`src/rtl/cla_pipe_adder.sv`:
```
// rtl/cla_pipe_adder.sv - two-stage pipelined carry-lookahead adder/subtractor with valid/ready handshake.
// Define CLA_PIPE_SAT_EN to saturate sum_o to the signed extreme on overflow.
module cla_pipe_adder #(
  parameter int WIDTH = 64,
  parameter int GROUP = 4
) (
  input  logic             clk_i,
  input  logic             rst_i,
  input  logic             in_valid_i,
  output logic             in_ready_o,
  input  logic [WIDTH-1:0] a_i,
  input  logic [WIDTH-1:0] b_i,
  input  logic             cin_i,
  input  logic             sub_i,
  output logic             out_valid_o,
  input  logic             out_ready_i,
  output logic [WIDTH-1:0] sum_o,
  output logic             cout_o,
  output logic             ovf_o,
  output logic             zero_o
);

  localparam int NG = WIDTH / GROUP;

  logic             s1_valid;
  logic [WIDTH-1:0] s1_p, s1_g;
  logic [NG-1:0]    s1_gp, s1_gg;
  logic             s1_cin;
`ifdef CLA_PIPE_SAT_EN
  logic             s1_sign;
`endif

  logic             s2_load;
  logic [WIDTH-1:0] b_eff, p_d, g_d;
  logic [NG-1:0]    gp_d, gg_d;
  logic             cin_d;

  assign s2_load    = ~out_valid_o | out_ready_i;
  assign in_ready_o = ~s1_valid | s2_load;

  // Stage 1: per-bit propagate/generate and 4-bit group lookahead terms.
  always_comb begin
    b_eff = sub_i ? ~b_i : b_i;
    p_d   = a_i ^ b_eff;
    g_d   = a_i & b_eff;
    cin_d = sub_i | cin_i;
    gp_d  = '0;
    gg_d  = '0;
    for (int k = 0; k < NG; k++) begin
      gp_d[k] = &p_d[k*GROUP +: GROUP];
      gg_d[k] = g_d[k*GROUP+3]
              | (p_d[k*GROUP+3] & g_d[k*GROUP+2])
              | (p_d[k*GROUP+3] & p_d[k*GROUP+2] & g_d[k*GROUP+1])
              | (p_d[k*GROUP+3] & p_d[k*GROUP+2] & p_d[k*GROUP+1] & g_d[k*GROUP]);
    end
  end

  logic [NG:0]      gc;
  logic [WIDTH-1:0] c;
  logic [WIDTH-1:0] sum_d;
  logic             cout_d, ovf_d, zero_d;
  logic             acc, prod, cr;

  // Stage 2: group carries as a flat sum-of-products over the group P/G.
  always_comb begin
    gc   = '0;
    c    = '0;
    acc  = 1'b0;
    prod = 1'b1;
    cr   = 1'b0;
    for (int k = 0; k <= NG; k++) begin
      acc  = 1'b0;
      prod = 1'b1;
      for (int j = NG - 1; j >= 0; j--) begin
        if (j < k) begin
          acc  = acc | (prod & s1_gg[j]);
          prod = prod & s1_gp[j];
        end
      end
      gc[k] = acc | (prod & s1_cin);
    end
    for (int k = 0; k < NG; k++) begin
      cr = gc[k];
      for (int i = 0; i < GROUP; i++) begin
        c[k*GROUP+i] = cr;
        cr = s1_g[k*GROUP+i] | (s1_p[k*GROUP+i] & cr);
      end
    end
    sum_d  = s1_p ^ c;
    cout_d = gc[NG];
    ovf_d  = gc[NG] ^ c[WIDTH-1];
`ifdef CLA_PIPE_SAT_EN
    if (ovf_d) begin
      sum_d = s1_sign ? {1'b1, {(WIDTH-1){1'b0}}} : {1'b0, {(WIDTH-1){1'b1}}};
    end
`endif
    zero_d = (sum_d == '0);
  end

  always_ff @(posedge clk_i or posedge rst_i) begin
    if (rst_i) begin
      s1_valid    <= 1'b0;
      s1_p        <= '0;
      s1_g        <= '0;
      s1_gp       <= '0;
      s1_gg       <= '0;
      s1_cin      <= 1'b0;
`ifdef CLA_PIPE_SAT_EN
      s1_sign     <= 1'b0;
`endif
      out_valid_o <= 1'b0;
      sum_o       <= '0;
      cout_o      <= 1'b0;
      ovf_o       <= 1'b0;
      zero_o      <= 1'b0;
    end else begin
      if (in_ready_o) begin
        s1_valid <= in_valid_i;
        if (in_valid_i) begin
          s1_p    <= p_d;
          s1_g    <= g_d;
          s1_gp   <= gp_d;
          s1_gg   <= gg_d;
          s1_cin  <= cin_d;
`ifdef CLA_PIPE_SAT_EN
          s1_sign <= a_i[WIDTH-1];
`endif
        end
      end
      // Output register holds while stalled; advances only when empty or draining.
      if (s2_load) begin
        out_valid_o <= s1_valid;
        if (s1_valid) begin
          sum_o  <= sum_d;
          cout_o <= cout_d;
          ovf_o  <= ovf_d;
          zero_o <= zero_d;
        end
      end
    end
  end

endmodule

```
`config.mk`:
```
export PLATFORM = ihp-sg13g2
export DESIGN_NAME = cla_pipe_adder
export DESIGN_NICKNAME = d
export VERILOG_FILES = /design/src/rtl/cla_pipe_adder.sv
export SDC_FILE = /design/constraint.sdc
export NUM_CORES = 1
export LEC_CHECK = 0
export ABC_CLOCK_PERIOD_IN_PS = 5000
export BUFFER_PORTS_ARGS = -buffer_cell sg13g2_buf_2
export CORE_MARGIN = 30
export CORE_UTILIZATION = 39
export DETAILED_ROUTE_END_ITERATION = 16
export GPL_TIMING_DRIVEN = 1
export PLACE_DENSITY = 0.67
export SYNTH_ARGS = -nofsm -noshare
export SYNTH_HDL_FRONTEND = slang
export SYNTH_SLANG_ARGS = --single-unit
```
`constraint.sdc`:
```
create_clock -name clk_i -period 5 [get_ports clk_i]
set_input_delay 0.5 -clock clk_i [delete_from_list [all_inputs] [get_ports clk_i]]
set_output_delay 0.5 -clock clk_i [all_outputs]
set_load 0.01 [all_outputs]
```
# After elaboration in Yosys (flattened, before gate mapping)
# Index checks and enable logic that the tools add are counted.
op_classes:
  n_mux: 1
  n_bitwise: 626
  n_reduce_logical: 19
ops:
  columns: ["operator", "n"]
  rows:
  - ["$and 1x1->1", 384]
  - ["$or 1x1->1", 235]
  - ["$xor 64x64->64", 2]
  - ["$and 64x64->64", 1]
  - ["$logic_not 64->1", 1]
  - ["$mux 64", 1]
  - ["$not 64->64", 1]
  - ["$reduce_and 4->1", 16]
  - ["$reduce_and 2->1", 2]
  - ["$not 1->1", 2]
  - ["$xor 1x1->1", 1]
totals:
  register_bits: 229
  in_bits: 134
  word_cells: 657

# Depth between registers and ports, before layout
# Gate-level depths: netlist of run 1.
logic_depth:
  depth_word: 24
  mapped_depth: 14
  ltp_nobuf: 9

# Worst setup path after synthesis of run 1
# OpenSTA, ideal clock, no wires.
synth_timing:
  path_type: "reg2reg"
  startpoint: "register s1_gg[4]"
  endpoint: "register zero_o"
  arrival_ns: 1.735
  setup_slack_ns: 3.136
  path_stages_with_launch: 15
  n_path_buf: 5
  cell_sequence: "dfrbpq_1 -> buf_16 -> nor2_2 -> or3_1 -> buf_8 -> a221oi_1 -> buf_4 -> o21ai_1 -> buf_4 -> a221oi_1 -> buf_4 -> mux2_1 -> nor4_2 -> nand4_1 -> o21ai_1"
synth_between:
  elab_chain_len: 15
  elab_cells_between_ends: 143
  classes_between: "142 x bitwise; 1 x reduce/logical"
synth_rtl:
  columns: ["item", "line", "source"]
  rows:
  - ["from (decl)", "27", "logic [NG-1:0] s1_gp, s1_gg;"]
  - ["from (signal assigned)", "123", "s1_gg <= gg_d;"]
  - ["$and 1x1->1", "76", "acc = acc | (prod & s1_gg[j]);"]
  - ["$or 1x1->1 (5 in series)", "76", null]
  - ["$or 1x1->1", "80", "gc[k] = acc | (prod & s1_cin);"]
  - ["$and 1x1->1", "86", "cr = s1_g[k*GROUP+i] | (s1_p[k*GROUP+i] & cr);"]
  - ["$or 1x1->1", "86", null]
  - ["$and 1x1->1", "86", null]
  - ["$or 1x1->1", "86", null]
  - ["$and 1x1->1", "86", null]
  - ["$or 1x1->1", "86", null]
  - ["$xor 64x64->64 *", "89", "sum_d = s1_p ^ c;"]
  - ["$logic_not 64->1 *", "97", "zero_d = (sum_d == '0);"]
  - ["to (signal assigned)", "137", "zero_o <= zero_d;"]
  - ["to (decl)", "20", "output logic zero_o"]
# Every way passes the cells marked *; elsewhere a longest branch is shown, timed or not.
# A chain may end at the register's enable or synchronous reset.

# Worst setup path after layout of run 1
layout_timing:
  startpoint: "register s1_cin"
  endpoint: "register zero_o"
layout_between:
  elab_chain_len: 10
  elab_cells_between_ends: 128
  classes_between: "127 x bitwise; 1 x reduce/logical"
layout_rtl:
  columns: ["item", "line", "source"]
  rows:
  - ["from (decl)", "28", "logic s1_cin;"]
  - ["from (signal assigned)", "124", "s1_cin <= cin_d;"]
  - ["$and 1x1->1", "80", null]
  - ["$or 1x1->1", "80", null]
  - ["$and 1x1->1", "86", null]
  - ["$or 1x1->1", "86", null]
  - ["$and 1x1->1", "86", null]
  - ["$or 1x1->1", "86", null]
  - ["$and 1x1->1", "86", null]
  - ["$or 1x1->1", "86", null]
  - ["$xor 64x64->64 *", "89", null]
  - ["$logic_not 64->1 *", "97", null]
# Marks and branches as above.

==> results of run 1 <==
sequential cells by signal (all words and copies together) (netlist names):
register	flops
s1_cin	1
s1_gg	16
s1_gp	16
sum_o	64
cout_o	1
zero_o	1
s1_p	64
ovf_o	1
out_valid_o	1
s1_valid	1
s1_g	48
per-layer routing:
layer   wire (um)  part of all wire  up-vias
Metal5          5          0.000086        -
Metal4       1570             0.027        4
Metal3      25900              0.45      269
Metal2      30400              0.53     5683
Metal1          -                 -     6376
cell families (layout without fill, tap and decap cells):
| group | after synthesis | in the layout | synth area share |
|---|---|---|---|
| and+or+nand+nor | 566 | 566 | 0.183 |
| AOI/OAI and AO/OA | 443 | 443 | 0.162 |
| buffers and inverters | 337 | 425 | 0.100 |
| xor gates and xnor gates | 238 | 238 | 0.130 |
| DFF | 214 | 214 | 0.395 |
| muxes | 43 | 43 | 0.0295 |
through the flow:
step / utilization / instance area [um^2] / std cells / hold WS, ns
floorplan: - / 26500 / 1841 / 0.260
global placement: 0.403 / 27000 / 1895 / 0.273
detailed placement: 0.403 / 27000 / 1895 / 0.276
CTS: 0.424 / 28400 / 1929 / 0.283
global route: 0.424 / 28400 / 1929 / 0.295
finish: 0.424 / 28400 / 1929 / 0.279
cells in the final DEF (no fill, tap or decap), drive strengths merged, types with 6 or more instances in the layout:
master	netlist	layout
or3	14	14
and4	13	13
nor2	48	48
xor2	133	133
inv	64	65
nor2b	10	10
a221oi	27	27
xnor2	105	105
nor4	23	23
nand4	6	6
nand2	281	281
nor3	32	32
a22oi	22	22
buf	273	360
mux2	43	43
o21ai	248	248
a21o	28	28
a21oi	118	118
or2	31	31
nand3	30	30
dfrbpq	214	214
and2	16	16
and3	12	12
nand2b	39	39
nand3b	8	8
where the power goes:
| part | switching (mW) | internal (mW) | total [mW] |
|---|---|---|---|
| registers | 0.214 | 2.84 | 3.05 |
| clock network | 0.492 | 0.883 | 1.38 |
| logic | 0.697 | 0.539 | 1.24 |
| total | 1.40 | 4.26 | 5.67 |
critical path: cells and delay by family (launching register included):
family,cells,cell delay (ns)
xor gates and xnor gates,1,0.18
DFF,1,0.25
AOI/OAI and AO/OA,5,1.18
and+or+nand+nor,3,0.66
cell type report:
class	instances	area, um^2
Fill cell	4088	38500
Multi-Input combinational cell	1290	13400
Sequential cell	214	10500
Timing Repair Buffer	327	2740
Clock buffer	33	1390
Inverter	64	348
Clock inverter	1	7.26
how the worst max path moves through the flow:
| stage | start | to | slack, ns | cells past startpoint |
|---|---|---|---|---|
| global placement | s1_cin | zero_o | 2.69 | 9 |
| CTS | s1_cin | zero_o | 2.60 | 9 |
| floorplan | rst_i | cout_o | 0.67 | 1 |
| detailed placement | s1_cin | zero_o | 2.58 | 9 |
| finish | s1_cin | zero_o | 2.58 | 9 |
| global route | s1_cin | zero_o | 2.35 | 9 |
==> flow_summary.toml, run 1 <==
[status]
status = "finished, final reports clean"

[placement]
routabilityCongestion = 0.550
place_ws_ns = 2.58
dp_hpwl_um = 48300
portBuffers = 202

[critical_path]
r2r-start = "s1_cin"
path_cells = "nand2_1 > a21o_1 > a221oi_1 > o21ai_1 > o21ai_1 > xor2_1 > nor4_1 > nand4_1 > o21ai_1"
worstPathArrival_ns = 2.58
r2r-end = "zero_o"
worst_path_max_delay_cell = "a221oi_1"
ff2ff_setup_slack_ns = 2.58
endpoint_kind = "flop"
cp.required_ns = 5.17
crit_fanout = 7
worst_setup_path_start_kind = "flop"
crit_top_cell = "o21ai_1"
r2r_cells = 9
crit_path_max_incr_delay_ns = 0.42
crit_type = "reg2reg"

[grt]
grt_pass1_vias = 12300
track_usage = 0.0714
grt-ovfl-total = 0
grt.metal3_usage = 0.115
grt_pass1_wl_um = 86300
antenna_found_initial = 0
grt_use_metal2 = 0.175
grt_max_degree = 9
busiest_layer = "Metal2"
globalRoutemetal4Util = 0.000495

[yosys]
syn-cell-area_um2 = 26500
synthTopCellsByArea = "dfrbpq_1, o21ai_1, nand2_1, xor2_1, buf_1"
yosys.cell_types.count = 37
ys.flop_type = "dfrbpq_1"
avgSynthCellArea_um2 = 14.4
yosysSeqAreaShare = 0.395
post-synth-top-count-cell = "nand2_1"
yosysTopAreaCellShare = 0.395
ys_seq_elements = 214
netlist_instances = 1841
yosys.area.top_type = "dfrbpq_1"
yosysWarnings = 1
synthTopCellsByCount = "nand2_1, o21ai_1, buf_1, dfrbpq_1, xor2_1"
synth_nets = 1975

[clock_network]
clk_latency_ns = 0.31
hold_buffers = 0
cts.sinks = 214
path_clk_slew_ns = 0.03
htree_levels = 2
cts_tree = "done"
cts_buffer_depth = 3
cts_setup_buffers = 0
root_buffer = "buf_8"
cts_resized = 0
cts_inserted_buffers = 32

[sta]
timing.fmax_mhz = 414
hold_viol = 0
slew_violations = 0
setup-violations-final = 0
fanout_violations = 0
slew_headroom = 0.820
fin_ws_ns = 2.58
finalCriticalPeriod_ns = 2.42
min_period_over_period = 0.483
rsz0062_at_grt = "no"
tightest_slew_ns = 0.452
fin_setup_tns_ns = 0
finClkSkew_ns = 0.0115

[finish]
antenna_cells = 0
syn_to_final_growth_pct = 6.90
layout.nets = 2063
drive_gt1_frac = 0.129

[floorplan]
rows = 68
die_w_um = 321
dieArea_um2 = 103000
io_pins = 203
start_util = 0.397
die_y_um = 321
taps = 0
coreArea_um2 = 66900

[power_and_ir_drop]
vdd_drop_max_mv = 4.73
p_leak_nw = 2560
power_mw = 5.67
power_density_nw_per_um2 = 200

[route]
postRouteAntennaNets = 0
wl_per_cell_um = 30.0
drt_iter0_markers = 734
avgViaCountPerCell = 6.39
vias = 12300
finalWirelength_um = 57900
drc = 0
dr.pass1.iters = 5

[min_path]
hold_depth = 2
holdPathEnd = "s1_g[22]"
min_from = "s1_g[22]"
hold_class = "reg2reg"

[job]
max-cap-violations = 0
Power figures use the tool's default switching activity.
==> run 2: changes to the inputs <==
--- a/config.mk
+++ b/config.mk
@@ -5,13 +5,14 @@
 export SDC_FILE = /design/constraint.sdc
 export NUM_CORES = 1
 export LEC_CHECK = 0
-export ABC_CLOCK_PERIOD_IN_PS = 5000
+export ABC_AREA = 1
+export ABC_CLOCK_PERIOD_IN_PS = 2200
 export BUFFER_PORTS_ARGS = -buffer_cell sg13g2_buf_2
 export CORE_MARGIN = 30
 export CORE_UTILIZATION = 39
 export DETAILED_ROUTE_END_ITERATION = 16
 export GPL_TIMING_DRIVEN = 1
-export PLACE_DENSITY = 0.67
+export PLACE_DENSITY = 0.71
 export SYNTH_ARGS = -nofsm -noshare
 export SYNTH_HDL_FRONTEND = slang
 export SYNTH_SLANG_ARGS = --single-unit
==> constraint.sdc (replaced) <==
create_clock -name clk_i -period 2.2 [get_ports clk_i]
set_input_delay 0.22 -clock clk_i [delete_from_list [all_inputs] [get_ports clk_i]]
set_output_delay 0.22 -clock clk_i [all_outputs]
set_load 0.01 [all_outputs]
==> run 2 against run 1 <==
Global-route usage hardly changed. Critical path depth is 17 higher. Largest power group unchanged. Register-to-register slack worse by 2.5 ns.
==> flow_summary.toml, run 2 <==
[finish]
syn_to_final_growth_pct = 18.0
final_common_cell = "dfrbpq_1"
layout.nets = 1771
antenna_cells = 0
design_area_um2 = 24900
drive_gt1_frac = 0.220
top_regs = "s1_p: 64 flops, sum_o: 64 flops, s1_g: 48 flops"
layout_common_cells = "dfrbpq_1, buf_2, nand2_1"

[floorplan]
io_pins = 203
taps = 0
die_y_um = 293
dieArea_um2 = 85700
rows = 61
start_util = 0.394
coreArea_um2 = 53600
die_w_um = 293

[min_path]
holdPathEnd = "out_valid_o"
hold_class = "in2reg"
min_from = "out_ready_i"
hold_depth = 2

[placement]
portBuffers = 202
place_ws_ns = 0.0400
dp_hpwl_um = 39500
place_area_um2 = 23400
routabilityCongestion = 0.543

[power_and_ir_drop]
combPwrFrac = 0.214
power_mw = 12.7
switching_share = 0.237
power_density_nw_per_um2 = 509
p_int_mw = 9.68
power_frac_seq = 0.540
p_leak_nw = 1930
vdd_drop_max_mv = 10.1
p_clk_frac = 0.246
p_sw_mw = 3.00

[sta]
fin_ws_ns = 0.131
setup-violations-final = 0
min_period_over_period = 0.941
fin_setup_tns_ns = 0
slew_headroom = 0.822
timing.fmax_mhz = 483
finalCriticalPeriod_ns = 2.07
tightest_slew_ns = 0.446
finClkSkew_ns = 0.0102
fanout_violations = 0
hold_viol = 0
slew_violations = 0
rsz0062_at_grt = "yes"

[yosys]
ys_seq_elements = 214
yosys.cell_types.count = 27
synth_comb_area_leader = "simple AND/OR/NAND/NOR gates"
syn-cell-area_um2 = 21100
synthTopCellsByArea = "dfrbpq_1, xnor2_1, nand2_1, mux2_1, nor2_1"
yosysWarnings = 1
synthXorXnorAreaFrac = 0.100
yosysTopAreaCellShare = 0.496
avgSynthCellArea_um2 = 15.9
synth-simple-area-share = 0.201
post-synth-top-count-cell = "dfrbpq_1"
synthTopCellsByCount = "dfrbpq_1, nand2_1, inv_1, nor2_1, xnor2_1"
netlist_instances = 1332
synth_nets = 1466
yosys-mux-area-fraction = 0.0550
yosys.area.top_type = "dfrbpq_1"
ys.flop_type = "dfrbpq_1"
yosysSeqAreaShare = 0.496
synth_compound_area_frac = 0.0916

[route]
finalWirelength_um = 47100
drc = 0
postRouteAntennaNets = 0
vias = 9353
avgViaCountPerCell = 5.71
dr.pass1.iters = 4
drt_iter0_markers = 367
wl_per_cell_um = 28.8

[critical_path]
worstPathArrival_ns = 2.26
crit_path_max_incr_delay_ns = 0.19
r2r-end = "zero_o"
crit_type = "reg2reg"
worst_setup_path_start_kind = "flop"
worst_path_max_delay_cell = "dfrbpq_2"
cp_top_family = "simple AND/OR/NAND/NOR gates"
cp.required_ns = 2.39
r2r-start = "s1_cin"
cp_num_buf_inv = 0
r2r_cells = 26
crit_fanout = 5
endpoint_kind = "flop"
crit_top_cell = "nand2_2"
ff2ff_setup_slack_ns = 0.13

[job]
max-cap-violations = 0

[grt]
grt_max_degree = 9
grt_pass1_wl_um = 70000
track_usage = 0.0710
grt_pass1_vias = 9928
grt-ovfl-total = 0
antenna_found_initial = 0

[clock_network]
root_buffer = "buf_8"
cts_inserted_buffers = 32
cts.sinks = 214
cts_buffer_depth = 3
cts_tree = "done"
clk_latency_ns = 0.31
htree_levels = 2
path_clk_slew_ns = 0.03

[status]
status = "finished, final reports clean"
[run 2: cell types whose count changed after synthesis, moves of 23 or more]
cell,delta
nand2_1,-108
o21ai_1,-167
or2_1,-31
nor3_1,-28
xor2_1,-79
nand2_2,+76
nand2b_1,-28
mux2_1,+23
a21o_1,-27
nor2_1,+87
a21oi_1,-28
inv_1,+94
buf_1,-185
[run 2: kinds of logic (layout without fill, tap and decap cells)]
logic type / count (synthesis) / in the layout
compound gates: 201 / 201
xor+xnor: 146 / 146
buf+inv: 202 / 507
flops: 214 / 214
mux: 64 / 64
simple gates: 505 / 505
[run 2: stage by stage]
stage | instances | hold WS [ns] | utilization
floorplan | 1332 | 0.265 | -
detailed placement | 1594 | 0.285 | 0.437
CTS | 1628 | 0.0506 | 0.463
finish | 1637 | 0.0716 | 0.466
global placement | 1594 | 0.281 | 0.437
global route | 1637 | 0.0464 | 0.466
[run 2: layout make-up]
| cell class | count | area, um^2 |
|---|---|---|
| fill | 3215 | 28600 |
| timing repair buffer | 314 | 2660 |
| clock buffer | 33 | 1390 |
| multi-input combinational | 916 | 9510 |
| clock inverter | 1 | 7.26 |
| inverter | 159 | 884 |
| sequential | 214 | 10500 |
[run 2: power by group through the flow]
stage,clock network [mW],logic [mW],registers (mW)
4_1_cts,3.14,2.74,6.86
2_1_floorplan,0,1.53,6.90
3_5_place_dp,0,2.72,6.90
5_1_grt,3.27,3.04,6.93
6_report,3.12,2.72,6.85
3_3_place_gp,0,2.69,6.88
[run 2: per-layer routing]
layer / share of wire / routed length (um) / track usage / vias up
Metal1: - / - / - / 5028
Metal2: 0.53 / 24900 / 0.168 / 4228
Metal3: 0.46 / 21800 / 0.121 / 97
Metal4: 0.011 / 510 / 0 / 0
Metal5: 0 / 0 / 0 / -
[run 2: repair_timing]
item	4_1_cts	5_1_grt
setup buffers	0	9
gates resized for setup	0	19
hold buffers	0	0
setup endpoints to repair	0	1
[run 2: worst max-delay path by stage]
stage | to | from | cells past startpoint | slack (ns)
finish | zero_o | s1_cin | 26 | 0.13
global route | zero_o | s1_p[0] | 23 | -0.09
CTS | zero_o | s1_cin | 26 | 0.04
detailed placement | zero_o | s1_cin | 26 | 0.04
global placement | zero_o | s1_cin | 26 | 0.08
floorplan | zero_o | s1_cin | 26 | 0.50
==> run 3: changes to the inputs <==
--- a/config.mk
+++ b/config.mk
@@ -5,14 +5,13 @@
 export SDC_FILE = /design/constraint.sdc
 export NUM_CORES = 1
 export LEC_CHECK = 0
-export ABC_AREA = 1
 export ABC_CLOCK_PERIOD_IN_PS = 2200
 export BUFFER_PORTS_ARGS = -buffer_cell sg13g2_buf_2
 export CORE_MARGIN = 30
 export CORE_UTILIZATION = 39
 export DETAILED_ROUTE_END_ITERATION = 16
 export GPL_TIMING_DRIVEN = 1
-export PLACE_DENSITY = 0.71
+export PLACE_DENSITY = 0.69
 export SYNTH_ARGS = -nofsm -noshare
 export SYNTH_HDL_FRONTEND = slang
 export SYNTH_SLANG_ARGS = --single-unit
==> run 3 against run 2 <==
Worst hold slack improved by 0.019 ns. Via count up 33%. Global-route usage up 0.19 points. Die area increased by 20%. Cell area is 15% higher. Clock power about the same. Clock skew up 0.0039 ns. Worst setup slack better by 0.037 ns. Critical path depth down 16.
==> flow_summary.toml, run 3 (synthesized netlist as in run 1, its figures left out) <==
[power_and_ir_drop]
p_leak_nw = 2530
power_density_nw_per_um2 = 451
vdd_drop_max_mv = 8.72

[finish]
syn_to_final_growth_pct = 8.14
drive_gt1_frac = 0.136
layout_common_cells = "nand2_1, o21ai_1, dfrbpq_1"
multiInputGateArea_um2 = 13400
final_common_cell = "nand2_1"
layout.nets = 2095
seqCellArea_um2 = 10500
final_core_util = 0.429
top_regs = "s1_p: 64 flops, sum_o: 64 flops, s1_g: 48 flops"
fill_cells = 4166
antenna_cells = 0

[critical_path]
cp_top_family = "simple AND/OR/NAND/NOR gates"
crit_type = "reg2reg"
cp_num_buf_inv = 1
worstPathArrival_ns = 2.20
endpoint_kind = "flop"
crit_fanout = 7
worst_path_max_delay_cell = "a221oi_1"
crit_path_max_incr_delay_ns = 0.28
worst_setup_path_start_kind = "flop"
path_cells = "nand2_1 > a21o_1 > buf_1 > a221oi_1 > or3_1 > a21oi_1 > xor2_1 > and4_1 > nand4_1 > o21ai_1"
cp.required_ns = 2.37

[sta]
hold_viol = 0
finClkSkew_ns = 0.0140
timing.fmax_mhz = 492
slew_headroom = 0.796
fin_ws_ns = 0.167
finalCriticalPeriod_ns = 2.03
tightest_slew_ns = 0.510
slew_violations = 0
rsz0062_at_grt = "no"
whs_ns = 0.0910
min_period_over_period = 0.924
fin_setup_tns_ns = 0
fanout_violations = 0
setup-violations-final = 0

[route]
dr.pass1.iters = 4
vias = 12500
avgViaCountPerCell = 6.36
wl_per_cell_um = 30.1
postRouteAntennaNets = 0
drt_iter0_markers = 737
drc = 0
finalWirelength_um = 59100

[clock_network]
hold_buffers = 0
cts.sinks = 214
root_buffer = "buf_8"
cts_inserted_buffers = 32
clk_latency_ns = 0.31
path_clk_slew_ns = 0.03
cts_buffer_depth = 3
cts_tree = "done"
htree_levels = 2

[status]
status = "finished, final reports clean"

[placement]
routabilityCongestion = 0.549
place_ws_ns = 0.0661
portBuffers = 202
dp_hpwl_um = 49600

[floorplan]
die_y_um = 321
coreArea_um2 = 66900
io_pins = 203
dieArea_um2 = 103000
start_util = 0.397
rows = 68
taps = 0
die_w_um = 321

[min_path]
hold_class = "in2reg"

[job]
max-cap-violations = 0

[grt]
grt_pass1_vias = 12300
grt-ovfl-total = 0
grt_max_degree = 9
antenna_found_initial = 0
grt_pass1_wl_um = 87600
track_usage = 0.0729
## run 3: worst paths after layout
kind,startpoint,end,slack (ns),cells after the start
setup / recovery,s1_cin,zero_o,0.17,10
hold / removal,in_valid_i,s1_valid,0.09,2
setup reg to reg,s1_cin,zero_o,0.17,10
hold reg to reg,sum_o[58],sum_o[58],0.28,2
max in group asynchronous,rst_i,sum_o[58],1.29,5
min in group asynchronous,rst_i,sum_o[47],0.18,2
## run 3: through the flow
step                power (mW)  instances  instance area [um^2]
global placement          9.81       1924                 27300
global route              13.5       1961                 28700
detailed placement        9.87       1924                 27300
CTS                       13.0       1958                 28600
finish                    13.0       1961                 28700
floorplan                 8.83       1841                 26500
## run 3: repair_timing
action                     in CTS  in global routing
resized for setup               0                  3
setup endpoints to repair       0                  2
setup buffers                   0                  3
## run 3: per-layer routing
layer   track usage  wire length, um
Metal5            0                0
Metal4      0.00103             1860
Metal3        0.118            26600
Metal2        0.178            30600
## run 3: power breakdown
| part | internal, mW | total (mW) | switching, mW |
|---|---|---|---|
| sequential | 6.45 | 6.95 | 0.496 |
| clock | 2.01 | 3.13 | 1.12 |
| combinational | 1.25 | 2.88 | 1.63 |
## run 3: layout make-up
cell class                      instances  share of cell area
Clock buffer                           33              0.0484
Clock inverter                          1            0.000253
Inverter                               64              0.0123
Multi-Input combinational cell       1290               0.467
Sequential cell                       214               0.365
Timing Repair Buffer                  359               0.106
